File: src/rtl/mux_scan_pkg.sv
// Shared constants and FSM state type for the mux scan sequencer.
package mux_scan_pkg;

  localparam int unsigned NUM_CH = 8;
  localparam int unsigned DATA_W = 8;
  localparam int unsigned CH_W   = 3;

  typedef enum logic [1:0] {
    StIdle,
    StSettle,
    StHold,
    StFin
  } state_e;

endpackage

File: src/rtl/next_chan_find.sv
// Combinational search for the next enabled channel: lowest set mask bit above cur,
// or lowest set bit overall when first=1.
module next_chan_find
  import mux_scan_pkg::*;
(
  input  logic [NUM_CH-1:0] mask,
  input  logic [CH_W-1:0]   cur,
  input  logic              first,
  output logic [CH_W-1:0]   ch,
  output logic              found
);

  // Descending walk so the last hit (the lowest qualifying bit) wins.
  always_comb begin
    ch    = '0;
    found = 1'b0;
    for (int i = int'(NUM_CH) - 1; i >= 0; i--) begin
      if (mask[i] && (first || (i > int'(cur)))) begin
        ch    = CH_W'(i);
        found = 1'b1;
      end
    end
  end

endmodule

File: src/rtl/mux_scan_ctrl.sv
// Scan sequencer for an 8:1 byte mux: steps sel over enabled channels, settles, captures,
// streams bytes with channel tags. Optional out_parity output under MUX_SCAN_PARITY_EN.
module mux_scan_ctrl
  import mux_scan_pkg::*;
#(
  parameter int unsigned DWELL_W = 4
) (
  input  logic               clk,
  input  logic               rst_n,
  input  logic               start,
  input  logic [NUM_CH-1:0]  mask,
  input  logic [DWELL_W-1:0] dwell,
  output logic [CH_W-1:0]    sel,
  input  logic [DATA_W-1:0]  mux_data,
  output logic [DATA_W-1:0]  out_data,
  output logic [CH_W-1:0]    out_ch,
  output logic               out_valid,
  input  logic               out_ready,
  output logic               busy,
`ifdef MUX_SCAN_PARITY_EN
  output logic               out_parity,
`endif
  output logic               done
);

  localparam int unsigned CntW = DWELL_W + 1;

  state_e             state_q, state_d;
  logic [CH_W-1:0]    sel_q, sel_d;
  logic [CntW-1:0]    cnt_q, cnt_d;
  logic [NUM_CH-1:0]  mask_q, mask_d;
  logic [DWELL_W-1:0] dwell_q, dwell_d;
  logic [DATA_W-1:0]  data_q, data_d;
  logic [CH_W-1:0]    ch_q, ch_d;
  logic               valid_q, valid_d;
  logic               busy_q, busy_d;
  logic               done_q, done_d;
`ifdef MUX_SCAN_PARITY_EN
  logic               parity_q, parity_d;
`endif

  logic              scan_idle;
  logic              launch;
  logic [NUM_CH-1:0] find_mask;
  logic [CH_W-1:0]   nxt_ch;
  logic              nxt_found;

  // FIN with done already shown is equivalent to IDLE for accepting a new start.
  assign scan_idle = (state_q == StIdle) || (state_q == StFin);
  assign launch    = start && ((state_q == StIdle) || ((state_q == StFin) && done_q));
  assign find_mask = scan_idle ? mask : mask_q;

  next_chan_find u_find (
    .mask  (find_mask),
    .cur   (sel_q),
    .first (scan_idle),
    .ch    (nxt_ch),
    .found (nxt_found)
  );

  always_comb begin
    state_d = state_q;
    sel_d   = sel_q;
    cnt_d   = cnt_q;
    mask_d  = mask_q;
    dwell_d = dwell_q;
    data_d  = data_q;
    ch_d    = ch_q;
    valid_d = valid_q;
    busy_d  = busy_q;
    done_d  = 1'b0;
`ifdef MUX_SCAN_PARITY_EN
    parity_d = parity_q;
`endif

    unique case (state_q)
      StIdle: ;
      StSettle: begin
        if (cnt_q == '0) begin
          data_d  = mux_data;
          ch_d    = sel_q;
          valid_d = 1'b1;
`ifdef MUX_SCAN_PARITY_EN
          parity_d = ^mux_data;
`endif
          state_d = StHold;
        end else begin
          cnt_d = cnt_q - CntW'(1);
        end
      end
      StHold: begin
        if (out_ready) begin
          valid_d = 1'b0;
          if (nxt_found) begin
            sel_d   = nxt_ch;
            cnt_d   = CntW'(dwell_q);
            state_d = StSettle;
          end else begin
            sel_d   = '0;
            busy_d  = 1'b0;
            done_d  = 1'b1;
            state_d = StFin;
          end
        end
      end
      StFin: begin
        // Entered straight from IDLE (empty mask): raise done one cycle later.
        if (!done_q) begin
          sel_d  = '0;
          busy_d = 1'b0;
          done_d = 1'b1;
        end else begin
          state_d = StIdle;
        end
      end
      default: state_d = StIdle;
    endcase

    // The first channel gets one extra settle cycle so capture lands at start+2+dwell.
    if (launch) begin
      mask_d  = mask;
      dwell_d = dwell;
      busy_d  = 1'b1;
      done_d  = 1'b0;
      if (nxt_found) begin
        sel_d   = nxt_ch;
        cnt_d   = CntW'(dwell) + CntW'(1);
        state_d = StSettle;
      end else begin
        state_d = StFin;
      end
    end
  end

  always_ff @(posedge clk or negedge rst_n) begin
    if (!rst_n) begin
      state_q <= StIdle;
      sel_q   <= '0;
      cnt_q   <= '0;
      mask_q  <= '0;
      dwell_q <= '0;
      data_q  <= '0;
      ch_q    <= '0;
      valid_q <= 1'b0;
      busy_q  <= 1'b0;
      done_q  <= 1'b0;
`ifdef MUX_SCAN_PARITY_EN
      parity_q <= 1'b0;
`endif
    end else begin
      state_q <= state_d;
      sel_q   <= sel_d;
      cnt_q   <= cnt_d;
      mask_q  <= mask_d;
      dwell_q <= dwell_d;
      data_q  <= data_d;
      ch_q    <= ch_d;
      valid_q <= valid_d;
      busy_q  <= busy_d;
      done_q  <= done_d;
`ifdef MUX_SCAN_PARITY_EN
      parity_q <= parity_d;
`endif
    end
  end

  assign sel       = sel_q;
  assign out_data  = data_q;
  assign out_ch    = ch_q;
  assign out_valid = valid_q;
  assign busy      = busy_q;
  assign done      = done_q;
`ifdef MUX_SCAN_PARITY_EN
  assign out_parity = parity_q;
`endif

endmodule

File: config.mk
export PLATFORM = ihp-sg13g2
export DESIGN_NAME = mux_scan_ctrl
export DESIGN_NICKNAME = d
export VERILOG_FILES = /design/src/rtl/mux_scan_pkg.sv /design/src/rtl/next_chan_find.sv /design/src/rtl/mux_scan_ctrl.sv
export SDC_FILE = /design/constraint.sdc
export NUM_CORES = 1
export LEC_CHECK = 0
export ABC_AREA = 1
export BUFFER_PORTS_ARGS = -buffer_cell sg13g2_buf_4
export CORE_UTILIZATION = 45
export CTS_BUF_LIST = sg13g2_buf_8
export CTS_CLUSTER_DIAMETER = 120
export DETAILED_ROUTE_END_ITERATION = 10
export PLACE_DENSITY = 0.68
export SLEW_MARGIN = 20
export SYNTH_ARGS = -nofsm -noshare
export SYNTH_HDL_FRONTEND = slang
export SYNTH_SLANG_ARGS = --single-unit
File: constraint.sdc
create_clock -name clk -period 2.05 [get_ports clk]
set_clock_uncertainty 0.1 [all_clocks]
set_input_delay 0.41 -clock clk [delete_from_list [all_inputs] [get_ports clk]]
set_output_delay 0.41 -clock clk [all_outputs]
set_load 0.005 [all_outputs]
File: ihp-sg13g2_excerpts/config.mk
# Excerpt of ihp-sg13g2/config.mk
# A value set with ?= is a default, which the design's own settings replace.
export DONT_USE_CELLS += \
sg13g2_lgcp_1 \
sg13g2_sighold \
sg13g2_slgcp_1 \
sg13g2_dfrbp_2
export IO_PLACER_V ?= Metal2
export IO_PLACER_H ?= Metal3
export MIN_ROUTING_LAYER    ?= Metal2
export MAX_ROUTING_LAYER    ?= Metal5
File: ihp-sg13g2_excerpts/tech.lef
# Excerpt of ihp-sg13g2/lef/sg13g2_tech.lef
LAYER Metal1
  TYPE ROUTING ;
  DIRECTION HORIZONTAL ;
  PITCH 0.42 ;
  WIDTH 0.16 ;
END Metal1
LAYER Metal2
  TYPE ROUTING ;
  DIRECTION VERTICAL ;
  PITCH 0.48 ;
  WIDTH 0.20 ;
END Metal2
LAYER Metal3
  TYPE ROUTING ;
  DIRECTION HORIZONTAL ;
  PITCH 0.42 ;
  WIDTH 0.20 ;
END Metal3
LAYER Metal4
  TYPE ROUTING ;
  DIRECTION VERTICAL ;
  PITCH 0.48 ;
  WIDTH 0.20 ;
END Metal4
LAYER Metal5
  TYPE ROUTING ;
  DIRECTION HORIZONTAL ;
  PITCH 0.42 ;
  WIDTH 0.20 ;
END Metal5
# Excerpt of ihp-sg13g2/lef/sg13g2_stdcell.lef
SITE CoreSite
  CLASS CORE ;
  SIZE 0.48 BY 3.78 ;
END CoreSite
File: ihp-sg13g2_excerpts/setRC.tcl
# Excerpt of ihp-sg13g2/setRC.tcl
# Resistance in kohm and capacitance in pF, per um of wire. Final timing uses extracted values instead.
set_layer_rc -layer Metal2 -resistance 2.53519E-03 -capacitance 1.69121E-04
set_layer_rc -layer Metal3 -resistance 1.54329E-03 -capacitance 1.82832E-04
set_layer_rc -layer Metal4 -resistance 6.31424E-04 -capacitance 1.66454E-04
set_layer_rc -layer Metal5 -resistance 6.84051E-04 -capacitance 8.57431E-05
set_wire_rc -signal -resistance 2.07259E-03 -capacitance 1.73072E-04
set_wire_rc -clock -resistance 2.48603E-03 -capacitance 1.44812E-04
File: ihp-sg13g2_excerpts/cells.lib
/* Excerpt of the cell library that the flow read, with its values unchanged. It holds, for a
   selection of cell families, the type with the most total area after synthesis (run 1). Some cells
   of the worst setup path after synthesis (run 1) are included. Some of that path's arcs have their
   delay table, in full. Of an arc's conditions, only those that set its delay on the path are kept.
   Other cells, attributes and tables are omitted. */
/* ihp-sg13g2/lib/sg13g2_stdcell_typ_1p20V_25C.lib */
library (sg13g2_stdcell_typ_1p20V_25C) {
  delay_model : table_lookup;
  capacitive_load_unit (1,pf);
  leakage_power_unit : "1pW";
  time_unit : "1ns";
  voltage_unit : "1V";
  nom_temperature : 25;
  nom_voltage : 1.2;
  operating_conditions (sg13g2_stdcell_typ_1p20V_25C) {
    process : 1;
    temperature : 25;
    voltage : 1.2;
  }
  lu_table_template (TIMING_DELAY_7x7ds1) {
    variable_1 : input_net_transition;
    variable_2 : total_output_net_capacitance;
  }
  cell (sg13g2_a21oi_2) {
    area : 14.5152;
    pin (Y) {
      direction : "output";
      function : "!((A1*A2)+B1)";
      timing () {
        related_pin : "B1";
        timing_sense : negative_unate;
        timing_type : combinational;
        when : "(A1 * !A2)";
        cell_rise (TIMING_DELAY_7x7ds1) {
          index_1 ("0.0186, 0.0966, 0.174, 0.3294, 0.6408, 1.263, 2.5074");
          index_2 ("0.001, 0.0468, 0.078, 0.1296, 0.216, 0.36, 0.6");
          values ( \
            "0.0401992, 0.177198, 0.267732, 0.416975, 0.666553, 1.08196, 1.77466", \
            "0.0660543, 0.212434, 0.303201, 0.452871, 0.702881, 1.11871, 1.81278", \
            "0.0811689, 0.246335, 0.338157, 0.487712, 0.737717, 1.15453, 1.84717", \
            "0.101726, 0.305888, 0.406276, 0.560024, 0.810386, 1.22611, 1.91903", \
            "0.129708, 0.396979, 0.519972, 0.694218, 0.957056, 1.37613, 2.06865", \
            "0.166471, 0.522301, 0.680492, 0.899651, 1.20706, 1.66057, 2.36242", \
            "0.214104, 0.6855, 0.900527, 1.18816, 1.58371, 2.13, 2.91472" \
          );
        }
      }
    }
    pin (A1) {
      direction : "input";
      capacitance : 0.00581304;
      rise_capacitance : 0.00575811;
      fall_capacitance : 0.00586796;
    }
    pin (A2) {
      direction : "input";
      capacitance : 0.00608028;
      rise_capacitance : 0.00617136;
      fall_capacitance : 0.0059892;
    }
    pin (B1) {
      direction : "input";
      capacitance : 0.00564011;
      rise_capacitance : 0.00578165;
      fall_capacitance : 0.00549856;
    }
  }
  cell (sg13g2_buf_8) {
    area : 23.5872;
    pin (X) {
      direction : "output";
      function : "A";
      timing () {
        related_pin : "A";
        timing_sense : positive_unate;
        timing_type : combinational;
        cell_fall (TIMING_DELAY_7x7ds1) {
          index_1 ("0.0186, 0.0966, 0.174, 0.3294, 0.6408, 1.263, 2.5074");
          index_2 ("0.001, 0.1872, 0.312, 0.5184, 0.864, 1.44, 2.4");
          values ( \
            "0.0630408, 0.128584, 0.164302, 0.222447, 0.319423, 0.480942, 0.749679", \
            "0.100198, 0.166951, 0.202729, 0.260967, 0.357986, 0.519298, 0.787991", \
            "0.124937, 0.193854, 0.229647, 0.287936, 0.384826, 0.546217, 0.814808", \
            "0.160674, 0.234479, 0.270332, 0.328381, 0.425315, 0.58644, 0.855168", \
            "0.209615, 0.292884, 0.329405, 0.386781, 0.483137, 0.643491, 0.912004", \
            "0.270826, 0.368124, 0.405768, 0.465241, 0.5607, 0.720198, 0.98756", \
            "0.347584, 0.465706, 0.509064, 0.569767, 0.666411, 0.82741, 1.09411" \
          );
        }
      }
    }
    pin (A) {
      direction : "input";
      capacitance : 0.00856578;
      rise_capacitance : 0.00870885;
      fall_capacitance : 0.00842272;
    }
  }
  cell (sg13g2_dfrbpq_1) {
    area : 48.9888;
    cell_leakage_power : 510.516;
    pin (Q) {
      direction : "output";
      function : "IQ";
    }
    pin (CLK) {
      direction : "input";
      capacitance : 0.00276968;
      rise_capacitance : 0.00296935;
      fall_capacitance : 0.00253673;
    }
    pin (D) {
      direction : "input";
      capacitance : 0.00141962;
      rise_capacitance : 0.00140953;
      fall_capacitance : 0.00142972;
    }
    pin (RESET_B) {
      direction : "input";
      capacitance : 0.00508666;
      rise_capacitance : 0.00509659;
      fall_capacitance : 0.00507838;
    }
    ff (IQ,IQN) {
      clear : "RESET_B'";
      clocked_on : "CLK";
      next_state : "D";
    }
  }
  cell (sg13g2_inv_1) {
    area : 5.4432;
    cell_leakage_power : 63.0032;
    pin (Y) {
      direction : "output";
      function : "!(A)";
    }
    pin (A) {
      direction : "input";
      capacitance : 0.00286745;
      rise_capacitance : 0.0029192;
      fall_capacitance : 0.00281571;
    }
  }
  cell (sg13g2_inv_2) {
    area : 7.2576;
    pin (Y) {
      direction : "output";
      function : "!(A)";
      timing () {
        related_pin : "A";
        timing_sense : negative_unate;
        timing_type : combinational;
        cell_fall (TIMING_DELAY_7x7ds1) {
          index_1 ("0.0186, 0.0966, 0.174, 0.3294, 0.6408, 1.263, 2.5074");
          index_2 ("0.001, 0.0468, 0.078, 0.1296, 0.216, 0.36, 0.6");
          values ( \
            "0.0173028, 0.0716669, 0.106156, 0.163123, 0.258475, 0.417396, 0.68226", \
            "0.0342181, 0.117249, 0.15504, 0.213225, 0.308645, 0.46743, 0.732307", \
            "0.0429622, 0.15119, 0.195612, 0.259395, 0.357625, 0.516723, 0.781222", \
            "0.0539328, 0.201876, 0.259013, 0.336465, 0.4471, 0.613105, 0.878538", \
            "0.0687964, 0.27678, 0.354385, 0.456963, 0.594909, 0.787725, 1.07158", \
            "0.0883517, 0.380479, 0.491683, 0.632519, 0.819937, 1.06572, 1.40555", \
            "0.113438, 0.515765, 0.676644, 0.88139, 1.14059, 1.48104, 1.92428" \
          );
        }
      }
    }
    pin (A) {
      direction : "input";
      capacitance : 0.00567488;
      rise_capacitance : 0.0057764;
      fall_capacitance : 0.00557335;
    }
  }
  cell (sg13g2_mux2_1) {
    area : 18.144;
    cell_leakage_power : 246.339;
    pin (X) {
      direction : "output";
      function : "(!S*A0)+(S*A1)";
    }
    pin (A0) {
      direction : "input";
      capacitance : 0.00278055;
      rise_capacitance : 0.00282301;
      fall_capacitance : 0.00273808;
    }
    pin (A1) {
      direction : "input";
      capacitance : 0.00288461;
      rise_capacitance : 0.0029269;
      fall_capacitance : 0.00284232;
    }
    pin (S) {
      direction : "input";
      capacitance : 0.00505031;
      rise_capacitance : 0.00509659;
      fall_capacitance : 0.00500403;
    }
  }
  cell (sg13g2_nand2_1) {
    area : 7.2576;
    cell_leakage_power : 81.2456;
    pin (Y) {
      direction : "output";
      function : "!(A*B)";
    }
    pin (A) {
      direction : "input";
      capacitance : 0.00288593;
      rise_capacitance : 0.00292764;
      fall_capacitance : 0.00284422;
    }
    pin (B) {
      direction : "input";
      capacitance : 0.00297812;
      rise_capacitance : 0.00309603;
      fall_capacitance : 0.0028602;
    }
  }
  cell (sg13g2_o21ai_1) {
    area : 9.072;
    cell_leakage_power : 126.64;
    pin (Y) {
      direction : "output";
      function : "!((A1+A2)*B1)";
    }
    pin (A1) {
      direction : "input";
      capacitance : 0.00337155;
      rise_capacitance : 0.00346418;
      fall_capacitance : 0.00327892;
    }
    pin (A2) {
      direction : "input";
      capacitance : 0.0033406;
      rise_capacitance : 0.00352754;
      fall_capacitance : 0.00315366;
    }
    pin (B1) {
      direction : "input";
      capacitance : 0.00320963;
      rise_capacitance : 0.00329962;
      fall_capacitance : 0.00311964;
    }
  }
}
## Use of the excerpt's cells after synthesis (run 1)

Cells by type:

| library cell | count | area of all instances (µm²) |
|---|---|---|
| dfrbpq_1 | 35 | 1,714.6 |
| nand2_1 | 56 | 406.4 |
| mux2_1 | 12 | 217.7 |
| o21ai_1 | 20 | 181.4 |
| inv_1 | 24 | 130.6 |
| buf_8 | 1 | 23.6 |
| a21oi_2 | 1 | 14.5 |
| inv_2 | 1 | 7.3 |
| types not in the excerpt (14) | 79 | 736.5 |
| total | 229 | 3,432.7 |

## Slew, load and delay along the worst setup path after synthesis (run 1)

OpenSTA, ideal clock, no wires.

- Path kind: register -> register
- Clock arrival at the launching flip-flop: 0.0000 ns

Arc by arc:

| library cell | pins | edges | slew at the input (ns) | fanout | load capacitance (pF) | arc delay (ns) |
|---|---|---|---|---|---|---|
| dfrbpq_1 | CLK->Q | rise->rise | 0.0000 | 6 | 0.0259 | 0.2195 |
| inv_2 | A->Y | rise->fall | 0.1133 | 2 | 0.0086 | 0.0508 |
| nand2_2 | A->Y | fall->rise | 0.0352 | 4 | 0.0152 | 0.0465 |
| nand2_2 | B->Y | rise->fall | 0.0551 | 4 | 0.0170 | 0.0816 |
| buf_8 | A->X | fall->fall | 0.0667 | 10 | 0.0292 | 0.0960 |
| o21ai_1 | A2->Y | fall->rise | 0.0280 | 2 | 0.0062 | 0.0988 |
| nand2_1 | B->Y | rise->fall | 0.0982 | 2 | 0.0083 | 0.0943 |
| nor2_2 | B->Y | fall->rise | 0.0707 | 3 | 0.0114 | 0.0805 |
| nand2_2 | B->Y | rise->fall | 0.0723 | 8 | 0.0278 | 0.1136 |
| nand2_2 | A->Y | fall->rise | 0.0985 | 7 | 0.0295 | 0.0958 |
| inv_4 | A->Y | rise->fall | 0.0808 | 6 | 0.0204 | 0.0455 |
| a21oi_2 | B1->Y | fall->rise | 0.0320 | 1 | 0.0031 | 0.0510 |
| nand2_1 | B->Y | rise->fall | 0.0432 | 1 | 0.0028 | 0.0508 |
| nand2_1 | A->Y | fall->rise | 0.0318 | 1 | 0.0014 | 0.0275 |

- Arrival: 1.1520 ns
- Required time: 1.8322 ns
- Path slack: 0.6802 ns

==> results of run 1 <==
[per-stage QoR]
step,setup WS (ns),hold slack (ns),util [%]
3_3_place_gp,0.463,0.180,56.1
6_report,0.369,0.191,59.4
5_1_grt,0.181,0.207,59.4
2_1_floorplan,0.680,0.166,-
4_1_cts,0.381,0.194,59.4
3_5_place_dp,0.393,0.185,56.1
[cells in the final DEF, fill, tap and decap left out, drive strengths merged, types with 4 or more instances in the layout]
cell	netlist	routed
a21oi	15	15
o21ai	20	20
nand3	16	16
inv	27	32
buf	4	61
nor2	16	16
mux2	12	12
dfrbpq	35	35
nor3	4	4
nand2	64	64
nor2b	5	5
[power by group through the flow]
stage	registers (mW)	logic, mW	clock network (mW)
after global placement	1.52	1.14	0
after global routing	1.55	1.31	0.562
after detailed placement	1.53	1.15	0
final	1.52	1.14	0.521
after CTS	1.52	1.16	0.530
after floorplan	1.49	0.794	0
[how the worst min path moves through the flow]
stage | to | start | slack [ns]
floorplan | dwell_q[0] | dwell_q[0] | 0.17
global placement | mask_q[6] | mask_q[6] | 0.18
detailed placement | dwell_q[2] | dwell_q[2] | 0.19
CTS | mask_q[4] | mask_q[4] | 0.19
global route | mask_q[1] | mask_q[1] | 0.21
finish | dwell_q[0] | dwell_q[0] | 0.19
[routing by layer]
metal | wire length (um) | track usage (%) | share of wire (%)
Metal3 | 3020 | 10.8 | 49
Metal5 | 0 | 0 | 0
Metal4 | 92 | 0 | 1.5
Metal2 | 2990 | 14.7 | 49
[logic make-up after synthesis]
| group | after synthesis |
|---|---|
| buf+inv | 31 |
| xor+xnor | 1 |
| flops | 35 |
| mux | 12 |
| compound gates | 40 |
| simple gates | 110 |
[state kept, by name (all words and copies together), names as in the netlist]
register and flops:
dwell_q 4, out_valid 1, busy 1, done 1, out_ch 3, sel 3, mask_q 7, state_q 2
out_data 8, cnt_q 5
[area by class of cell]
class | count | area [um^2] | share of cell area, %
sequential | 35 | 1710 | 39.9
inverter | 27 | 160 | 3.72
multi-input combinational | 163 | 1510 | 35.2
clock buffer | 9 | 212 | 4.94
timing repair buffer | 52 | 668 | 15.5
clock inverter | 5 | 27.2 | 0.634
[Yosys cell counts]
library cell,count
a22oi_1,3
buf_1,3
o21ai_1,20
nand3_1,16
a21oi_2,1
nand2_1,56
inv_2,1
nor3_1,4
nand2_2,8
a21o_1,2
dfrbpq_1,35
nor2b_1,5
nor2_1,14
a21oi_1,14
nor2_2,2
inv_1,24
nand3b_1,3
and2_1,2
inv_4,2
buf_8,1
mux2_1,12
xnor2_1,1
[worst reg2reg max path: cells and delay by family (launching register included)]
kind	cells	stage delay, ns
compound gates	2	0.21
flops	1	0.25
buf+inv	3	0.27
simple gates	8	0.73
==> impl_results.md, run 1 <==
- Status: complete, no violations
- Crit path buffers/inverters: 3
- Synth Instances: 229
- Worst-Margin Slew: roughly 0.31 ns
- Sequential element share of the synthesized area: 49.9%
- Synth Warn #: 1
- Arr. time, crit path: 1.63 ns
- Post-synthesis simple-gate area fraction: 26.2%
- CP Capture Type: flip-flop
- Pint: 2.24 mW
- WL/cell: 21.0 um
- Pin count of the biggest net entering global routing: 9
- Pins over their fanout limit: 0
- Drt drc: 0
- R2R cell count: 13
- Total of max-cap violations: 0
- Area Growth Syn to Fin: 25.1%
- Fillcell total: 407
- CP most frequent cell: nand2_2
- R2R setup slack: 0.37 ns
- Leakage: roughly 210 nW
- Clock share of power: 16.3%
- Yosys top cell by area: dfrbpq_1
- Finished layout cell area: roughly 4300 um^2
- Nets: 312
- Initial Util: 47.5%
- Slew Viols, Final: 0
- Slew HR: 87.5%
- PortBufs: 40
- Critical path class: flip-flop to flip-flop
- Pwr Density: 742 nW/um^2
- Synth top area share: 49.9%
- Hold depth: 2
- Synth Cell Area: 3430 um^2
- Via count: between 1,500 and 2,000
- Post-synthesis net count: 253
- Core area: approximately 7200 um^2
- Critical path fanouts, max: 8
- Hold crit path type: flip-flop to flip-flop
- Number of diodes: 0
- Die ar.: 15,000 um^2
- Reg clk slew, reported paths: roughly 0.03 ns
- RSZ-0062 raised after global routing: no
- Vias in the first global route: roughly 1,700
- Total Neg Setup Slack: 0 ns
- Placed cells: 277
- Critical R2R Launch: state_q[1]
- Pwr Total: 3.18 mW
- Mux share of post-synthesis cell area: 6.34%
- Tcrit/Tclk final: 82.0%
- Num ports: 41
- Startpoint Class: flip-flop
- Final setup fails: 0
- Top delay family on crit path: simple AND/OR/NAND/NOR gates
- Synth cell types: 22
- Clock Tree Buf Depth: 2
- Max VDD drop: about 13,000 uV
- Syn Area/Cell: 15.0 um^2
- Slowest cell on the critical path: dfrbpq_1
- Worst-skew pair later-pin latency: 0.17 ns
- # Taps: 0
- Net Sw Frac: around 30%
- Initial antenna violation count: 0
- Data required time at the worst endpoint: 2.00 ns
- Worst setup path startpoint: state_q[1]
- Inserted Clock Buffers: 9
- # Post-CTS Setup Buffers: 0
- Fraction of synthesized cell area in xor and xnor cells: 0.423%
- Compound-Gate Fraction of Synth Area: 11.1%
- GP Congestion: approximately 0.49
- Row cnt: 22
- Minimum clock period: 1.68 ns
- CTS Sinks: 35
- Die Height: between 100 and 150 um
- P_sw: about 950 uW
- Post-route ant nets: 0
- Register share of total power: around 48%
- Final Hold Vio Count: 0
- WL final: 6110 um
- Post-route insts no fill: 291
- H-tree depth: 3
- Clk Tree Root Cell: buf_8
- Largest family of logic cells by synthesized area: simple AND/OR/NAND/NOR gates
- Via density: 5.71
- First-pass DRT Iterations: 4
- Total track usage: under 10%
- CTS tree: built
- Ranking of synthesized cells by area: dfrbpq_1 50%, nand2_1 12%, mux2_1 6.3%, o21ai_1 5.3%, nand3_1 4.2%
- Logic pwr share: 35.9%
- CP peak stage delay: 0.25 ns
- Detailed placer's ending HPWL: 4930 um
- Crit path to: cnt_q[1]
- Stages on the worst setup path: 13
- Die Width: 122 um
- Fmax: 595 MHz
- Drt initial violations: 62
- R2R Path End: cnt_q[1]
- Share of cells above drive strength 1: 21.6%
- First-pass GRT wire length: just over 10,000 um
- # resized after CTS: 0
- Placed inst area: 4060 um^2
- Flop and latch count out of synthesis: 35
- Crit path cell chain: inv_2 > nand2_2 > nand2_2 > buf_1 > o21ai_1 > nand2_1 > nor2_2 > nand2_2 > nand2_2 > inv_4 > a21oi_2 > nand2_1 > nand2_1
- Hold_buf cts: 0
- Grt total ovfl: 0
Note: power is estimated with default switching activity, not from simulation.
==> run 2: changes to the inputs <==
PLACE_DENSITY = 0.71   (was 0.68)
clock period = 1.37 ns   (was 2.05 ns; I/O delays follow)
==> run 2 against run 1 <==
Critical path depth grew 3. Combinational power is 110% higher. Wire length increased by 19%. Die area unchanged. Sequential power increased by 50%. Clock power grew 48%. The flow now finishes with violations (negative setup slack). Largest cell class unchanged. Flip-flop and latch count stayed put. Sequential share of layout area is 4.2 points lower. Utilization grew 7.2 points. Count of clock-buffer cells in the layout stayed put. First-iteration DRC count is 42% higher.
==> impl_results.md, run 2 (synthesized netlist as in run 1, its figures left out) <==
- Status: finished with violations
- Failing checks: negative setup slack
- Share of cells above drive strength 1: 25.4% (+3.7 points)
- Clk Tree Root Cell: buf_8
- Pins over their fanout limit: 0 (unchanged)
- Hold Crit Start: dwell[0]
- Commonest non-fill, non-tap cell in the layout: buf_1
- Area Growth Syn to Fin: 40.2%
- Drt initial violations: 88 (+42%)
- Critical R2R Launch: state_q[1]
- Inserted Clock Buffers: 9 (unchanged)
- Startpoint Class: flip-flop
- Pwr Density: 1120 nW/um^2 (+52%)
- Placed inst area: 4330 um^2 (+6.8%)
- PortBufs: 40 (unchanged)
- Die Height: 122 um (unchanged)
- WL/cell: 21.3 um (+1.3%)
- Hold depth: 2 (unchanged)
- Slew HR: 88.3% (+0.78 points)
- # Taps: 0 (unchanged)
- Vias in the first global route: 1,942 (+12%)
- Arr. time, crit path: 1.44 ns (-0.19 ns)
- Drt drc: 0 (unchanged)
- Total track usage: 7.22% (+0.94 points)
- Data required time at the worst endpoint: 1.31 ns (-0.69 ns)
- R2R setup slack: -0.14 ns (-0.51 ns)
- WHS Endpoint: cnt_q[0]
- Largest register FFs: 8 (unchanged)
- Metal3 Routed Length: 3210 um (+6.1%)
- Placed cells: 309 (+12%)
- Tcrit/Tclk final: 110% (+28 points)
- Via density: 5.36 (-6.3%)
- Slew Viols, Final: 0 (unchanged)
- Leakage: 186 nW (-11%)
- WL Metal4: 332 um (+260%)
- Post-route ant nets: 0 (unchanged)
- RSZ-0062 raised after global routing: yes
- Final setup fails: 10 (+10)
- Fmax: 663 MHz (+11%)
- Commonest non-fill, non-tap cells in the layout: 56 x buf_1, 47 x nand2_1, 42 x buf_4
- Critical path class: flip-flop to flip-flop
- CTS Sinks: 35 (unchanged)
- Grt total ovfl: 0 (unchanged)
- CP Capture Type: flip-flop
- WL final: 7290 um (+19%)
- Num ports: 41 (unchanged)
- Wl on Metal2: 3750 um (+25%)
- GP Congestion: 0.480 (-1.9%)
- R2R cell count: 16 (+3)
- Initial Util: 47.5% (unchanged)
- Worst-Margin Slew: 0.294 ns (-0.0197 ns)
- Nets: 364 (+17%)
- H-tree depth: 3 (unchanged)
- Core area: 7220 um^2 (unchanged)
- Initial antenna violation count: 0 (unchanged)
- Critical path fanouts, max: 4 (-4)
- Minimum clock period: 1.51 ns (-0.173 ns)
- Crit path setup slack, layout: -0.138 ns (-0.507 ns)
- Die Width: 122 um (unchanged)
- Row cnt: 22 (unchanged)
- R2R Path End: state_q[1]
- Via count: 1,837 (+10%)
- First-pass GRT wire length: 11,700 um (+15%)
- Worst-skew pair later-pin latency: 0.17 ns (about the same)
- Post-route insts no fill: 343 (+18%)
- Total of max-cap violations: 0 (unchanged)
- Finished layout cell area: 4810 um^2 (+12%)
- First-pass DRT Iterations: 4 (unchanged)
- Die ar.: 15,000 um^2 (unchanged)
- Pin count of the biggest net entering global routing: 9 (unchanged)
- CTS tree: built
- Hold_buf cts: 0 (unchanged)
- Reg clk slew, reported paths: 0.03 ns (about the same)
- Hold crit path type: input port to flip-flop
- Max VDD drop: 14,900 uV (+14%)
- Number of diodes: 0 (unchanged)
- Final Hold Vio Count: 0 (unchanged)
- Clock Tree Buf Depth: 2 (unchanged)
- Detailed placer's ending HPWL: 5360 um (+8.9%)
-- run 2: how the worst max path moves through the flow --
stage          slack [ns]  startpoint  cells past startpoint         end
3_3_place_gp        -0.04  state_q[0]                     16    cnt_q[3]
5_1_grt             -0.23  state_q[0]                     12    cnt_q[3]
3_5_place_dp        -0.09  state_q[0]                     12    cnt_q[3]
4_1_cts             -0.04  state_q[1]                     12      sel[1]
2_1_floorplan      0.0002  state_q[1]                     13    cnt_q[1]
6_report            -0.14  state_q[1]                     16  state_q[1]
-- run 2: worst max-delay path, stage by stage (launching register included) --
cell      delay, ns
dfrbpq_2       0.22
inv_4          0.04
buf_1          0.07
buf_1          0.07
buf_1          0.06
buf_1          0.06
buf_1          0.06
buf_1          0.07
buf_1          0.06
buf_1          0.07
buf_1          0.07
buf_1          0.07
buf_1          0.07
buf_1          0.07
buf_1          0.07
buf_1          0.07
a22oi_1        0.08
-- run 2: final cells by class --
cell class	count	area (um^2)
fill	371	2410
sequential	35	1720
multi-input combinational	163	1560
timing repair buffer	104	1130
clock buffer	9	212
inverter	27	167
clock inverter	5	27.2
-- run 2: report_power, final --
part / switching (mW) / internal, mW
Combinational: 1.17 / 1.19
Sequential: 0.206 / 2.07
Clock: 0.281 / 0.492
-- run 2: metal layers --
metal	track usage [%]	vias up	share of wire, %
Metal5	0	-	0
Metal4	0.416	0	4.6
Metal2	18.2	784	51
Metal3	11.1	48	44
Metal1	-	1005	-
-- run 2: metrics by stage --
stage                     util (%)  setup slack (ns)  setup TNS (ns)  hold WS (ns)  power (mW)
after floorplan                  -          0.000210               0         0.166        3.42
after global placement        59.9           -0.0440          -0.174         0.181        4.27
after detailed placement      59.9           -0.0947          -0.784         0.185        4.32
after CTS                     65.5           -0.0373          -0.127         0.168        5.30
after global routing          66.6            -0.234           -2.30         0.164        5.80
final                         66.6            -0.138          -0.695         0.174        5.41
-- run 2: timing repair --
action,in CTS,in global routing
setup endpoints to repair,22,30
gates resized for setup,7,16
pin swaps,11,9
setup buffers,17,3
==> run 3: changes to the inputs <==
PLACE_DENSITY = 0.68   (was 0.71)
clock period = 1.44 ns   (was 1.37 ns; I/O delays follow)
==> run 3 against run 2 <==
Largest cell class unchanged. Design area shrank 2.5%. Combinational power down 7%. Clock power is 4.1% lower. Critical path depth down 1. Setup slack improved by 0.086 ns. Die area did not move. The flow still finishes with violations (negative setup slack). Wire length decreased by 3.4%. Cell count fell by 3.5%. Flip-flop and latch count unchanged. Power fell by 5.9%.
==> impl_results.md, run 3 (synthesized netlist as in run 1, its figures left out) <==
- Status: finished with violations
- Failing checks: negative setup slack
- Slew Viols, Final: 0 (unchanged)
- Row cnt: 22 (unchanged)
- Slew HR: 89.3% (+1.0 points)
- Placed cells: 292 (-5.5%)
- CTS tree: built
- Hold depth: 2 (unchanged)
- H-tree depth: 3 (unchanged)
- Num ports: 41 (unchanged)
- Final Hold Vio Count: 0 (unchanged)
- First-pass GRT wire length: 11,000 um (-6.4%)
- Hold crit path type: flip-flop to flip-flop
- Arr. time, crit path: 1.44 ns (about the same)
- Pwr Density: 1080 nW/um^2 (-3.5%)
- Total track usage: 6.80% (-0.42 points)
- Pwr Total: 5.09 mW (-5.9%)
- Die ar.: 15,000 um^2 (unchanged)
- Largest register FFs: 8 (unchanged)
- Startpoint Class: flip-flop
- CP peak stage delay: 0.22 ns (about the same)
- Post-route ant nets: 0 (unchanged)
- First-pass DRT Iterations: 4 (unchanged)
- Die Width: 122 um (unchanged)
- Reg clk slew, reported paths: 0.03 ns (about the same)
- Critical path fanouts, max: 8 (+4)
- Worst-skew pair later-pin latency: 0.17 ns (about the same)
- WL Metal4: 238 um (-28%)
- Finished Core Util: 64.9% (-1.7 points)
- Minimum clock period: 1.49 ns (-0.0160 ns)
- Crit path setup slack, layout: -0.0522 ns (+0.0860 ns)
- Via density: 5.71 (+6.6%)
- Critical path class: flip-flop to flip-flop
- Nets: 352 (-3.3%)
- Fmax: 670 MHz (+1.1%)
- Vias in the first global route: 1,880 (-3.2%)
- RSZ-0062 raised after global routing: yes
- Crit path cell chain: inv_4 > nand2_2 > nand2_2 > buf_8 > o21ai_1 > nand2_1 > nor2_2 > nand2_2 > buf_4 > nand2_2 > nand2_1 > nand3_1 > nand2_1 > nand2_1 > nand2_1
- Number of diodes: 0 (unchanged)
- Total of max-cap violations: 0 (unchanged)
- GP Congestion: 0.480 (about the same)
- Detailed placer's ending HPWL: 5150 um (-4.1%)
- Commonest non-fill, non-tap cells in the layout: 49 x nand2_1, 42 x buf_4, 41 x buf_1
- Final setup fails: 7 (-3)
- Wl on Metal2: 3480 um (-7.3%)
- WL/cell: 21.3 um (+0.10%)
- Die Height: 122 um (unchanged)
- Core area: 7220 um^2 (unchanged)
- Share of cells above drive strength 1: 26.3% (+0.92 points)
- Clk Tree Root Cell: buf_8
- Leakage: 186 nW (about the same)
- Slowest cell on the critical path: dfrbpq_2
- WL final: 7040 um (-3.4%)
- Worst-Margin Slew: 0.269 ns (-0.0250 ns)
- Tcrit/Tclk final: 104% (-6.5 points)
- Pins over their fanout limit: 0 (unchanged)
- Initial Util: 47.5% (unchanged)
- CP most frequent cell: nand2_1
- R2R cell count: 15 (-1)
- Inserted Clock Buffers: 9 (unchanged)
- Post-route insts no fill: 331 (-3.5%)
- Initial antenna violation count: 0 (unchanged)
- Grt total ovfl: 0 (unchanged)
- Drt drc: 0 (unchanged)
- Area Growth Syn to Fin: 36.7%
- Pin count of the biggest net entering global routing: 9 (unchanged)
- Drt initial violations: 125 (+42%)
- Commonest non-fill, non-tap cell in the layout: nand2_1
- # Taps: 0 (unchanged)
- Max VDD drop: 18,400 uV (+24%)
- PortBufs: 40 (unchanged)
- Data required time at the worst endpoint: 1.39 ns (+0.08 ns)
- CTS Sinks: 35 (unchanged)
- CP Capture Type: flip-flop
- Via count: 1,890 (+2.9%)
- Clock Tree Buf Depth: 2 (unchanged)
- Metal3 Routed Length: 3300 um (+2.9%)
==> run 3: power breakdown <==
part	internal, mW	switching [mW]
clock network	0.468	0.273
registers	1.97	0.184
logic	1.09	1.11
==> run 3: stage by stage <==
stage               setup WS [ns]  TNS (ns)  instance area (um^2)  hold slack, ns
floorplan                  0.0702         0                  3430           0.166
global placement          -0.0393    -0.154                  4210           0.179
detailed placement         -0.101    -0.529                  4210           0.182
CTS                       0.00697         0                  4600           0.190
global route               -0.189     -1.58                  4690           0.195
finish                    -0.0522    -0.244                  4690           0.189
==> run 3: final cells by class <==
type | count | area [um^2]
fillers | 400 | 2530
repair buffers | 92 | 1020
inverters | 27 | 160
clock inverters | 5 | 27.2
flip-flops and latches | 35 | 1720
clock buffers | 9 | 212
multi-input cells | 163 | 1560
==> run 3: worst paths after layout <==
check	from	slack, ns	end
worst min register to register	dwell_q[2]	0.19	dwell_q[2]
worst min-delay path	dwell_q[2]	0.19	dwell_q[2]
min in group asynchronous	rst_n	0.23	busy
worst max register to register	state_q[0]	-0.05	cnt_q[2]
worst max-delay path	state_q[0]	-0.05	cnt_q[2]
max in group asynchronous	rst_n	0.68	out_ch[2]
==> run 3: critical path: cells and delay by family (launching register included) <==
kind | cells | cell delay (ns)
buf+inv | 3 | 0.24
compound gates | 1 | 0.14
simple gates | 11 | 0.68
flops | 1 | 0.22
==> run 3: timing repair <==
item	in CTS	in global routing
endpoints found under the setup margin	9	11
setup buffers	18	8
resized for setup	4	13
hold buffers	0	0
pin swaps	6	10
==> run 3: routing by layer <==
| metal | GRT usage, % | vias up | part of all wire, % |
|---|---|---|---|
| Metal1 | - | 983 | - |
| Metal2 | 16.5 | 850 | 49 |
| Metal3 | 11.3 | 54 | 47 |
| Metal4 | 0 | 3 | 3.4 |
| Metal5 | 0 | - | 0.37 |
